===== config.mk =====
export PLATFORM = ihp-sg13g2
export DESIGN_NAME = dtc_inverse_search_flat
export DESIGN_NICKNAME = d
export VERILOG_FILES = /design/src/rtl/dtc_inverse_search_if.sv /design/src/rtl/dtc_inverse_search.sv /design/src/flat_wrapper.sv
export SDC_FILE = /design/constraint.sdc
export NUM_CORES = 1
export LEC_CHECK = 0
export BUFFER_PORTS_ARGS = -buffer_cell sg13g2_buf_2
export CELL_PAD_IN_SITES_DETAIL_PLACEMENT = 1
export CELL_PAD_IN_SITES_GLOBAL_PLACEMENT = 2
export CORE_UTILIZATION = 39
export DETAILED_ROUTE_END_ITERATION = 10
export PLACE_DENSITY_LB_ADDON = 0.12
export SLEW_MARGIN = 20
export SYNTH_ARGS = -nofsm -noshare
export SYNTH_HDL_FRONTEND = slang
export SYNTH_SLANG_ARGS = --single-unit

===== constraint.sdc =====
create_clock -name clk -period 2.3 [get_ports clk]
set_clock_uncertainty 0.2 [all_clocks]
set_input_delay 0.115 -clock clk [delete_from_list [all_inputs] [get_ports clk]]
set_output_delay 0.115 -clock clk [all_outputs]
set_load 0.02 [all_outputs]

===== src/rtl/dtc_inverse_search_if.sv =====
// Target/result handshake bundle for dtc_inverse_search.
// slave = search block, master = requester driving targets and consuming results.
interface dtc_inverse_search_if;
   logic       tgt_valid;
   logic       tgt_ready;
   logic [7:0] tgt_code;
   logic       tgt_cont;
   logic       abort;
   logic       res_valid;
   logic       res_ready;
   logic       res_found;
   logic [7:0] res_inp;
   logic [8:0] match_cnt;

   modport slave (
      input  tgt_valid, tgt_code, tgt_cont, abort, res_ready,
      output tgt_ready, res_valid, res_found, res_inp, match_cnt
   );

   modport master (
      output tgt_valid, tgt_code, tgt_cont, abort, res_ready,
      input  tgt_ready, res_valid, res_found, res_inp, match_cnt
   );
endinterface


===== src/rtl/dtc_inverse_search.sv =====
// Inverse search of the 8-bit classifier F: finds the first input x with F(x) == target.
// Optional macro DTC_INV_COUNT_EN: sweep all remaining candidates and count matches.
//
// state  | meaning
// IDLE   | waiting for a target, tgt_ready high
// SEARCH | one candidate evaluated per clock
// REPORT | result held until res_ready
module dtc_inverse_search (
   input  logic                  clk,
   input  logic                  rst_n,
   dtc_inverse_search_if.slave   bus
);

   typedef enum logic [1:0] {
      IDLE   = 2'd0,
      SEARCH = 2'd1,
      REPORT = 2'd2
   } state_t;

   state_t     state, state_nxt;
   logic [7:0] tgt_r;
   logic [7:0] cand;
   logic [7:0] last_inp;
   logic       empty_r;
   logic       res_found_r;
   logic [7:0] res_inp_r;
   logic       hit;

   function automatic logic [7:0] f_class(input logic [7:0] x);
      logic [7:0] y;
      if (!x[6]) begin
         if (!x[4]) y = x[0] ? 8'hEA : 8'hB8;
         else       y = x[1] ? 8'h0C : 8'hF0;
      end else begin
         if (!x[0]) y = x[1] ? 8'hCF : 8'h86;
         else       y = x[5] ? 8'h32 : 8'h51;
      end
      return y;
   endfunction

   assign hit = (f_class(cand) == tgt_r);

   always_ff @(posedge clk or negedge rst_n) begin
      if (!rst_n) state <= IDLE;
      else        state <= state_nxt;
   end

   always_comb begin
      state_nxt = state;
      case (state)
         IDLE:    if (bus.tgt_valid) state_nxt = SEARCH;
         SEARCH: begin
            if (bus.abort)          state_nxt = IDLE;
            else if (empty_r)       state_nxt = REPORT;
            else if (cand == 8'hFF) state_nxt = REPORT;
`ifndef DTC_INV_COUNT_EN
            else if (hit)           state_nxt = REPORT;
`endif
         end
         REPORT:  if (bus.res_ready) state_nxt = IDLE;
         default: state_nxt = IDLE;
      endcase
   end

   // A resumed search past 0xFF is flagged empty so the counter never wraps.
   always_ff @(posedge clk or negedge rst_n) begin
      if (!rst_n) begin
         tgt_r       <= 8'h00;
         cand        <= 8'h00;
         last_inp    <= 8'hFF;
         empty_r     <= 1'b0;
         res_found_r <= 1'b0;
         res_inp_r   <= 8'h00;
      end else begin
         case (state)
            IDLE: begin
               if (bus.tgt_valid) begin
                  tgt_r       <= bus.tgt_code;
                  cand        <= bus.tgt_cont ? last_inp + 8'd1 : 8'h00;
                  empty_r     <= bus.tgt_cont && (last_inp == 8'hFF);
                  res_found_r <= 1'b0;
                  res_inp_r   <= 8'hFF;
               end
            end
            SEARCH: begin
               if (!bus.abort && !empty_r) begin
                  if (hit && !res_found_r) begin
                     res_found_r <= 1'b1;
                     res_inp_r   <= cand;
                     last_inp    <= cand;
                  end
                  if (cand != 8'hFF) cand <= cand + 8'd1;
               end
            end
            default: ;
         endcase
      end
   end

`ifdef DTC_INV_COUNT_EN
   logic [8:0] cnt_r;

   always_ff @(posedge clk or negedge rst_n) begin
      if (!rst_n) begin
         cnt_r <= 9'd0;
      end else if (state == IDLE && bus.tgt_valid) begin
         cnt_r <= 9'd0;
      end else if (state == SEARCH && !bus.abort && !empty_r && hit) begin
         cnt_r <= cnt_r + 9'd1;
      end
   end

   assign bus.match_cnt = cnt_r;
`else
   assign bus.match_cnt = 9'd0;
`endif

   assign bus.tgt_ready = (state == IDLE);
   assign bus.res_valid = (state == REPORT);
   assign bus.res_found = res_found_r;
   assign bus.res_inp   = res_inp_r;

endmodule


===== src/flat_wrapper.sv =====
// flat-port wrapper written by rule: the top's interface ports become plain ports
module dtc_inverse_search_flat 
  (clk, rst_n, bus_tgt_valid, bus_tgt_code, bus_tgt_cont, bus_abort, bus_res_ready, bus_tgt_ready, bus_res_valid, bus_res_found, bus_res_inp, bus_match_cnt);
  dtc_inverse_search_if bus_i ();
  input  logic clk;
  input  logic rst_n;
  input wire logic [$bits(bus_i.tgt_valid)-1:0] bus_tgt_valid;
  input wire logic [$bits(bus_i.tgt_code)-1:0] bus_tgt_code;
  input wire logic [$bits(bus_i.tgt_cont)-1:0] bus_tgt_cont;
  input wire logic [$bits(bus_i.abort)-1:0] bus_abort;
  input wire logic [$bits(bus_i.res_ready)-1:0] bus_res_ready;
  output wire logic [$bits(bus_i.tgt_ready)-1:0] bus_tgt_ready;
  output wire logic [$bits(bus_i.res_valid)-1:0] bus_res_valid;
  output wire logic [$bits(bus_i.res_found)-1:0] bus_res_found;
  output wire logic [$bits(bus_i.res_inp)-1:0] bus_res_inp;
  output wire logic [$bits(bus_i.match_cnt)-1:0] bus_match_cnt;
  assign bus_i.tgt_valid = bus_tgt_valid;
  assign bus_i.tgt_code = bus_tgt_code;
  assign bus_i.tgt_cont = bus_tgt_cont;
  assign bus_i.abort = bus_abort;
  assign bus_i.res_ready = bus_res_ready;
  assign bus_tgt_ready = bus_i.tgt_ready;
  assign bus_res_valid = bus_i.res_valid;
  assign bus_res_found = bus_i.res_found;
  assign bus_res_inp = bus_i.res_inp;
  assign bus_match_cnt = bus_i.match_cnt;
  dtc_inverse_search u_core (.clk(clk), .rst_n(rst_n), .bus(bus_i));
endmodule

Word-level counts from Yosys, hierarchy flattened
Index checks and enable logic that the tools add are counted.

Add/sub/neg operators: 2. Equal/unequal tests: 12. Reductions and logical operators: 13. Muxes and demuxes: 27.

Operator list (number): 8-bit 2-to-1 mux (11); 8-bit one-hot mux with 2 select lines (2); 7-bit 2-to-1 mux (3); 8-bit by 1-bit adder with 8-bit output (second input constant) (2); 8-bit equality test (second input constant) (2); 2-bit 2-to-1 mux (6); 8-bit equality test (1); 8-bit != test (second input constant) (1); 4-bit AND reduction (2); 2-bit by 1-bit != test with 1-bit output (second input constant) (3); 2-bit one-hot mux with 3 select lines (1); 3-bit AND reduction (2); 5-bit by 2-bit != test with 1-bit output (second input constant) (1); 2-bit != test (second input constant) (2); 1-bit logical AND (3); 1-bit logical NOT (3); 1-bit 2-to-1 mux (3); 2-bit by 1-bit equality test with 1-bit output (second input constant) (1); 2-bit equality test (second input constant) (1); 2-bit logical NOT (1); 1-bit one-hot mux with 2 select lines (1); 2-bit AND reduction (1); 2-bit nonzero test (1).

Bits of input ports: 14. Logic and storage cells: 61. Output and inout port bits: 20. Flip-flop bits (word level): 36.

Longest topological paths before layout
Gate-level depths: netlist (run 1).

Depth in word-level cells: 9. Mapped depth: 8. Gate-level depth less buffers: 6.

Least setup slack after synthesis (run 1)
OpenSTA, ideal clock, no wires.

Path type: reg-to-reg. Start: reg u_core.cand[1]. End: reg u_core.last_inp[0]. Required time: 1.978 ns. Library setup time: 0.122 ns. Stages on the path, launching flop included: 7. Path slack: 0.572 ns. Arrival: 1.405 ns. Path through: dfrbpq_1 -> or2_1 -> and3_2 -> xnor2_1 -> nand4_1 -> nor4_2 -> mux2_1.

Longest elaborated chain between the ends: 6. Elaborated cells between the ends (all ways): 8. Those cells by class: eq/ne: 1; mux: 5; reduce/logical: 2.

RTL lines: from (decl) (RTL line dtc_inverse_search.sv:22) `logic [7:0] cand;`; from (signal assigned) (RTL line dtc_inverse_search.sv:79) `cand <= bus.tgt_cont ? last_inp + 8'd1 : 8'h00;`; from (signal assigned) (RTL line dtc_inverse_search.sv:92) `if (cand != 8'hFF) cand <= cand + 8'd1;`; 7-bit 2-to-1 mux or 8-bit 2-to-1 mux (tied branches) (RTL line dtc_inverse_search.sv:35, dtc_inverse_search.sv:33); 8-bit 2-to-1 mux, on equally long branches (RTL line dtc_inverse_search.sv:35, dtc_inverse_search.sv:32); 8-bit 2-to-1 mux * (RTL line dtc_inverse_search.sv:31) `if (!x[6]) begin`; 8-bit equality test * (RTL line dtc_inverse_search.sv:41) `assign hit = (f_class(cand) == tgt_r);`; 1-bit logical AND * (RTL line dtc_inverse_search.sv:87) `if (hit && !res_found_r) begin`; 3-bit AND reduction (no source line) *; to (signal assigned) (RTL line dtc_inverse_search.sv:90) `last_inp <= cand;`; to (decl) (RTL line dtc_inverse_search.sv:23) `logic [7:0] last_inp;`.

Every way passes the cells marked *; elsewhere a longest branch is shown, timed or not. A chain may end at the register's enable or synchronous reset.

Worst setup path in the final report (run 1)
Start: reg u_core.cand[6]. End: reg u_core.last_inp[1].

Longest elaborated chain between the ends: 4.

RTL lines (RTL line): 8-bit 2-to-1 mux (dtc_inverse_search.sv:31); 8-bit equality test (dtc_inverse_search.sv:41); 1-bit logical AND (dtc_inverse_search.sv:87); 3-bit AND reduction (no source line).

Every way passes these cells.

==> impl_metrics.ini, run 1 <==
[floorplanning]
dieArea_sq_um = 17900
fp.dieW_um = 134
fp.dieH_um = 134
num_rows = 25
nWellTaps = 0
core-area_sq_um = 9300
start_util_pct = 41.0
num_io_pins = 34

[logic_synthesis]
ys_top_cells_by_area = dfrbpq_1 46%, mux2_1 12%, o21ai_1 3.8%
ys_top_cells_by_count = 36 x dfrbpq_1, 26 x mux2_1, 16 x o21ai_1
synth.most_common_cell = dfrbpq_1
syn_area_per_cell_sq_um = 17.4
synth_cell_types = 36
synth-seq-area-share_pct = 46.2
synth-main-ff-cell = dfrbpq_1
synth_area_sq_um = 3810
synth_top_area_share_pct = 46.2
yosys.area.top_type = dfrbpq_1
synth_cells = 219
synth-seq-cells = 36
ys_warn_count = 1

[final_layout]
final_area_sq_um = 4360
drive_above_1_share_pct = 16.4
postLayoutCoreUtil_pct = 46.9
num_antenna_cells = 0
nFillCells = 631
area_growth_pct = 14.4
nets = 286

[routing]
via_per_inst = 6.22
dr.pass1.iters = 5
dr_wl_metal3_mm = 3.29
wl_mm = 7.94
post_drt_wl_per_cell_um = 29.0
antenna_left = 0
via_count = 1704
initialDrtViolationCount = 82
wirelength_metal2_mm = 4.53
drc = 0
wl_metal4_um = 120

[sta]
drv_slew = 0
fin_crit_ps = 1980
max_slew_margin_pct = 84.0
finalSetupViolCount = 0
final.setup.tns_ps = 0
drv_fanout = 0
worst_pin_slew_ps = 401
rsz0062_at_grt = no
finalCritPeriodShare_pct = 86.2
fmax_mhz = 505
finalHoldViolCount = 0

[cts]
clk_latency_ps = 220
cts_root_buf = buf_4
cts.sinks = 36
clk_path_buf_depth = 2
clk_pin_slew_ps = 40
h-tree-depth = 3
cts_buffers = 9
cts_tree = built

[worst_setup_path]
r2r_slack_ps = 320
required_ps = 2210
r2r_cells = 8
crit_chain = buf_2 > inv_1 > a22oi_1 > xnor2_1 > nand4_1 > nor4_2 > buf_1 > mux2_1
critPathKind = reg -> reg
slowest_stage = buf_1
slowest_delay_ps = 270
worstPathMaxFanout = 8
rr_startpoint = u_core.cand[6]
worstPathArrival_ps = 1890
worstSetupStartpointType = register
timing.rr.end = u_core.last_inp[1]
end_kind = register

[global_route]
grt_max_degree = 9
antenna_found_initial = 0
grt_use_total_pct = 6.56
grt_pass1_vias = 1919
grt.overflow.total = 0
grt_pass1_wl_mm = 13.0

[placed_design]
placed_area_sq_um = 4000
io_buffers = 24
post-dp-hpwl_mm = 6.09
routabilityCongestion = 0.536

[min_path]
whs_endpoint = u_core.cand[7]
worstHoldStart = bus_tgt_valid
min_path_type = in -> reg
holdPathStages = 4

[power_and_ir_drop]
peakVddDrop_uv = 3650
p_per_area_nw_per_um2 = 554
leakage_nw = 307

[job]
maxCapViolations = 0

[run_status]
status = complete, no violations
## placed cells by master (no fill, tap or decap), types with 8 or more instances in the layout
| cell | count |
|---|---|
| dfrbpq_1 | 36 |
| o21ai_1 | 16 |
| buf_1 | 13 |
| mux2_1 | 26 |
| tielo | 9 |
| nand2_1 | 14 |
| buf_2 | 25 |
| nor2_1 | 10 |
| inv_1 | 14 |
| nor2b_1 | 9 |
| dlygate4sd3_1 | 13 |
| a21oi_1 | 8 |
| buf_4 | 9 |
| nand2b_1 | 12 |
## cells by family (layout without fill, tap and decap cells)
logic type	count (synthesis)	after routing	share of synthesized area, %
mux	27	27	12.9
flops	36	36	46.2
compound gates	39	39	10.6
buf+inv	27	74	6.52
other cells	1	9	0.190
xor+xnor	11	11	4.19
simple gates	78	78	19.4
## report_power, final
group	internal, W	switching [W]
registers	0.00109	0.000132
logic	0.000402	0.000497
clock network	0.000149	0.000149
## repair_timing
item / 4_1_cts / 5_1_grt
endpoints found under the hold margin: 18 / 0
hold buffers: 13 / 0
endpoints found under the setup margin: 0 / 0
setup buffers: 0 / 0
gates resized for setup: 0 / 0
## worst max-delay path, delay by kind of cell (launching register included)
kind	cells	cell delay [ps]
buffers and inverters	3	540
AND/OR/NAND/NOR	2	400
flip-flops	1	240
multiplexers	1	220
AO/OA/AOI/OAI	1	140
XOR/XNOR	1	120
## stage by stage
step | hold WS, ps | cells | total power, W | worst slack, ps
after floorplan | 12.0 | 227 | 0.00192 | 572
after global placement | 84.4 | 248 | 0.00208 | 360
after detailed placement | 85.2 | 248 | 0.00211 | 311
after CTS | 57.3 | 274 | 0.00243 | 292
after global routing | 84.3 | 274 | 0.00259 | 109
final | 73.3 | 274 | 0.00242 | 318
## cell type report
| class | instances | area, sq um | share of cell area, % |
|---|---|---|---|
| Multi-Input combinational cell | 155 | 1790 | 41.1 |
| Sequential cell | 36 | 1760 | 40.4 |
| Timing Repair Buffer | 51 | 533 | 12.2 |
| Clock buffer | 9 | 131 | 2.99 |
| Tie cell | 9 | 65.3 | 1.50 |
| Inverter | 10 | 54.4 | 1.25 |
| Clock inverter | 4 | 21.8 | 0.499 |
## worst max-delay path by stage
stage                               from                     to  slack, ps  cells past startpoint
after floorplan           u_core.cand[1]     u_core.last_inp[0]        570                      6
after global placement    u_core.cand[6]  u_core.bus.res_inp[0]        360                      7
after detailed placement  u_core.cand[6]  u_core.bus.res_inp[6]        310                      7
after CTS                 u_core.cand[6]  u_core.bus.res_inp[6]        290                      7
after global routing      u_core.cand[6]  u_core.bus.res_inp[0]        110                      7
final                     u_core.cand[6]     u_core.last_inp[1]        320                      8
## registers in the layout, summed over array words and instances, names as in the netlist
name                  count
u_core.bus.res_inp        8
u_core.tgt_r              8
u_core.last_inp           8
u_core.empty_r            1
u_core.bus.res_found      1
u_core.cand               8
u_core.state              2
## layer usage
metal / up-vias / global-route usage (%) / share of wire [%]
Metal1: 880 / - / -
Metal2: 804 / 17.6 / 57
Metal3: 20 / 9.63 / 41
Metal4: 0 / 0 / 1.5
Metal5: - / 0 / 0
(Power assumes the default switching activity.)
==> run 2, diff against run 1 <==
--- a/config.mk
+++ b/config.mk
@@ -8,7 +8,7 @@
 export BUFFER_PORTS_ARGS = -buffer_cell sg13g2_buf_2
 export CELL_PAD_IN_SITES_DETAIL_PLACEMENT = 1
 export CELL_PAD_IN_SITES_GLOBAL_PLACEMENT = 2
-export CORE_UTILIZATION = 39
+export CORE_UTILIZATION = 35
 export DETAILED_ROUTE_END_ITERATION = 10
 export PLACE_DENSITY_LB_ADDON = 0.12
 export SLEW_MARGIN = 20
==> impl_metrics.ini, run 2 (synthesis results as in run 1) <==
[run_status]
status = complete, no violations

[global_route]
grt_pass1_vias = 1856
use_metal3_pct = 9.61
grt_pass1_wl_mm = 12.1
use_metal4_pct = 0
grt-busiest-layer = Metal2
use_metal2_pct = 13.3
grt_use_total_pct = 5.63
grt_max_degree = 9
antenna_found_initial = 0
grt.overflow.total = 0

[cts]
cts_buffers = 9
cts_setup_buffers = 0
clk_pin_slew_ps = 40
cts_tree = built
h-tree-depth = 3
clk_path_buf_depth = 2
cts_root_buf = buf_4
clk_latency_ps = 230
cts.sinks = 36

[sta]
fin_crit_ps = 1990
drv_fanout = 0
fin_hold_ws_ps = 106
finalCritPeriodShare_pct = 86.3
final.setup.tns_ps = 0
rsz0062_at_grt = no
drv_slew = 0
max_slew_margin_pct = 89.3
worst_slack_ps = 315
fmax_mhz = 504
worst_pin_slew_ps = 268
finalHoldViolCount = 0
finalSetupViolCount = 0

[routing]
initialDrtViolationCount = 54
antenna_left = 0
drc = 0
post_drt_wl_per_cell_um = 27.4
via_count = 1653
wl_mm = 7.61
via_per_inst = 5.95
dr.pass1.iters = 3

[floorplanning]
num_rows = 27
num_io_pins = 34
start_util_pct = 36.0
fp.dieW_um = 139
dieArea_sq_um = 19400
fp.dieH_um = 139
nWellTaps = 0
core-area_sq_um = 10600

[worst_setup_path]
slowest_delay_ps = 270
end_kind = register
worstPathMaxFanout = 8
worstPathArrival_ps = 1890
critPathKind = reg -> reg
required_ps = 2210
cpMostUsedCell = buf_1
worstSetupStartpointType = register
critical_path_buf_inv_count = 2
cp_top_family = simple AND/OR/NAND/NOR gates
slowest_stage = nand4_1
crit_chain = buf_1 > or2_1 > and3_2 > xnor2_1 > nand4_1 > nor4_2 > buf_1 > mux2_1

[final_layout]
num_antenna_cells = 0
nets = 290
postLayoutCoreUtil_pct = 41.6
final_cell_mix = 36 x dfrbpq_1, 26 x mux2_1, 25 x buf_2, 16 x o21ai_1, 16 x buf_1
drive_above_1_share_pct = 16.2
final_common_cell = dfrbpq_1
area_growth_pct = 15.4
nFillCells = 736

[job]
maxCapViolations = 0

[power_and_ir_drop]
clkPwrFrac_pct = 12.7
p_int_w = 0.00164
p_switching_w = 0.000766
combPwrFrac_pct = 36.7
leakage_nw = 385
pwr-share-seq_pct = 50.6
peakVddDrop_uv = 4430
total_power_w = 0.00241
p_per_area_nw_per_um2 = 547
swShare_pct = 31.8

[placed_design]
routabilityCongestion = 0.495
post-dp-hpwl_mm = 5.83
place_ws_ps = 320
io_buffers = 24

[min_path]
min_path_type = reg -> reg
## run 2: cell count changes in the layout (fill, tap and decap cells not counted), sizes merged
| cell | change |
|---|---|
| buf | +3 |
| dlygate4sd3 | +1 |
## run 2: final timing paths
path | start | slack (ps) | to | depth (start not counted)
setup / recovery | u_core.cand[0] | 310 | u_core.last_inp[0] | 8
hold / removal | u_core.cand[3] | 110 | u_core.cand[3] | 2
setup reg to reg | u_core.cand[0] | 310 | u_core.last_inp[0] | 8
hold reg to reg | u_core.cand[3] | 110 | u_core.cand[3] | 2
max in group asynchronous | rst_n | 1120 | u_core.tgt_r[1] | 4
min in group asynchronous | rst_n | 250 | u_core.bus.res_inp[7] | 2
## run 2: layer usage
layer   part of all wire [%]  vias to the layer above  routed length (um)
Metal4                     0                        0                   0
Metal2                    54                      764                4120
Metal3                    46                        0                3490
Metal1                     -                      889                   -
Metal5                     0                        -                   0
## run 2: stage by stage
stage	instances	instance area, sq um
2_1_floorplan	227	3870
3_3_place_gp	251	4020
3_5_place_dp	251	4020
4_1_cts	278	4400
5_1_grt	278	4400
6_report	278	4400
## run 2: layout make-up
| cell class | instances | area, sq um | share of cell area [%] |
|---|---|---|---|
| tie | 9 | 65.3 | 1.48 |
| clock buffer | 9 | 131 | 2.97 |
| inverter | 10 | 54.4 | 1.24 |
| multi-input combinational | 155 | 1790 | 40.8 |
| clock inverter | 4 | 21.8 | 0.495 |
| sequential | 36 | 1760 | 40.1 |
| timing repair buffer | 55 | 572 | 13.0 |
## run 2: worst reg2reg max path: cells and delay by family (launching register included)
kind | cells | stage delay (ps)
mux | 1 | 220
buf+inv | 2 | 430
xor+xnor | 1 | 90
simple gates | 4 | 700
flops | 1 | 230
## run 2: timing repair
action                                  CTS  global route
resized for setup                         0             0
endpoints found under the setup margin    0             0
hold buffers                             14             0
hold endpoints to repair                 16             0
## run 2: power groups by stage
stage / logic [W] / clock network (W) / registers (W)
after floorplan: 0.000729 / 0 / 0.00119
after global placement: 0.000873 / 0 / 0.00123
after detailed placement: 0.000868 / 0 / 0.00123
after CTS: 0.000892 / 0.000314 / 0.00122
after global routing: 0.000992 / 0.000344 / 0.00124
final: 0.000884 / 0.000306 / 0.00122
==> run 3, diff against run 2 <==
--- a/config.mk
+++ b/config.mk
@@ -10,7 +10,7 @@
 export CELL_PAD_IN_SITES_GLOBAL_PLACEMENT = 2
 export CORE_UTILIZATION = 35
 export DETAILED_ROUTE_END_ITERATION = 10
-export PLACE_DENSITY_LB_ADDON = 0.12
+export PLACE_DENSITY_LB_ADDON = 0.1
 export SLEW_MARGIN = 20
 export SYNTH_ARGS = -nofsm -noshare
 export SYNTH_HDL_FRONTEND = slang
==> constraint.sdc (replaced) <==
create_clock -name clk -period 2.2 [get_ports clk]
set_clock_uncertainty 0.2 [all_clocks]
set_input_delay 0.11 -clock clk [delete_from_list [all_inputs] [get_ports clk]]
set_output_delay 0.11 -clock clk [all_outputs]
set_load 0.02 [all_outputs]
==> impl_metrics.ini, run 3 (synthesis results as in run 1) <==
[cts]
cts.sinks = 36
cts_resized = 0
clk_path_buf_depth = 2
cts_tree = built
cts_buffers = 9
h-tree-depth = 3
cts_root_buf = buf_4
clk_latency_ps = 220
clk_pin_slew_ps = 40
cts_setup_buffers = 0

[final_layout]
postLayoutCoreUtil_pct = 41.7
register_area_sq_um = 1760
area_growth_pct = 15.6
drive_above_1_share_pct = 16.1
multi_input_area_sq_um = 1790
num_antenna_cells = 0
nets = 291
final_common_cell = dfrbpq_1
nFillCells = 748
final_cell_mix = 36 x dfrbpq_1, 26 x mux2_1, 25 x buf_2, 17 x buf_1, 16 x o21ai_1

[worst_setup_path]
end_kind = register
worstSetupStartpointType = register
worstPathArrival_ps = 1840
r2r_cells = 8
worstPathMaxFanout = 8
required_ps = 2110
critPathKind = reg -> reg

[routing]
via_count = 1730
drc = 0
initialDrtViolationCount = 110
wl_mm = 8.30
dr.pass1.iters = 4
post_drt_wl_per_cell_um = 29.7
antenna_left = 0
via_per_inst = 6.20

[sta]
fmax_mhz = 517
worst_pin_slew_ps = 280
rsz0062_at_grt = no
drv_slew = 0
max_slew_margin_pct = 88.9
finalSetupViolCount = 0
drv_fanout = 0
worst_slack_ps = 265
finalHoldViolCount = 0
fin_crit_ps = 1940
final.setup.tns_ps = 0
finalCritPeriodShare_pct = 88.0

[power_and_ir_drop]
combPwrFrac_pct = 37.2
p_switching_w = 0.000823
swShare_pct = 32.4
clkPwrFrac_pct = 12.5
p_per_area_nw_per_um2 = 576
pwr-share-seq_pct = 50.3
p_int_w = 0.00172
leakage_nw = 384
peakVddDrop_uv = 3240

[min_path]
holdPathStages = 2
min_path_type = reg -> reg

[floorplanning]
nWellTaps = 0
start_util_pct = 36.0
dieArea_sq_um = 19400
fp.dieH_um = 139
num_rows = 27
core-area_sq_um = 10600
num_io_pins = 34
fp.dieW_um = 139

[placed_design]
io_buffers = 24
post-dp-hpwl_mm = 6.46
place_ws_ps = 276
routabilityCongestion = 0.528

[global_route]
grt_pass1_vias = 1870
antenna_found_initial = 0
grt_max_degree = 9
grt_use_total_pct = 6.14
grt.overflow.total = 0
grt_pass1_wl_mm = 12.9

[run_status]
status = complete, no violations

[job]
maxCapViolations = 0
-- run 3: final timing paths --
check	start	to	slack, ps
max	u_core.cand[6]	u_core.bus.res_inp[4]	260
min	u_core.cand[3]	u_core.cand[3]	120
max reg2reg	u_core.cand[6]	u_core.bus.res_inp[4]	260
min reg2reg	u_core.cand[3]	u_core.cand[3]	120
max in group asynchronous	rst_n	u_core.cand[1]	970
min in group asynchronous	rst_n	u_core.state[0]	240
-- run 3: cell type report --
class                           count  area share [%]
Sequential cell                    36            40.0
Tie cell                            9            1.48
Multi-Input combinational cell    155            40.7
Clock inverter                      4           0.494
Timing Repair Buffer               56            13.1
Clock buffer                        9            2.96
Inverter                           10            1.23
-- run 3: critical path, stage by stage (launching register included) --
cell and delay [ps]:
dfrbpq_1 260, buf_1 180, nand2_1 110, o21ai_1 80, xor2_1 130, nand4_1 280
nor3_2 140, buf_1 230, mux2_1 220
-- run 3: power by group through the flow --
stage,combinational [W],clock [W],sequential (W)
after floorplan,0.000762,0,0.00124
final,0.000944,0.000318,0.00128
after global routing,0.00105,0.000359,0.00130
after global placement,0.000905,0,0.00128
after detailed placement,0.000929,0,0.00129
after CTS,0.000954,0.000329,0.00128
-- run 3: per-layer routing --
layer	wire length (um)	GRT usage, %	vias up	part of all wire (%)
Metal1	-	-	894	-
Metal2	4690	16.5	809	57
Metal3	3430	8.96	27	41
Metal4	180	0	0	2.2
Metal5	0	0	-	0
-- run 3: metrics by stage --
stage | hold WS, ps | power (W) | std cells | area (sq um)
2_1_floorplan | 7.01 | 0.00200 | 227 | 3870
3_3_place_gp | 80.9 | 0.00218 | 252 | 4030
3_5_place_dp | 104 | 0.00222 | 252 | 4030
4_1_cts | 115 | 0.00256 | 279 | 4410
5_1_grt | 133 | 0.00272 | 279 | 4410
6_report | 122 | 0.00254 | 279 | 4410
-- run 3: what timing repair did --
item | in CTS | in global routing
endpoints found under the hold margin | 14 | 0
setup endpoints to repair | 0 | 0
hold buffers | 14 | 0
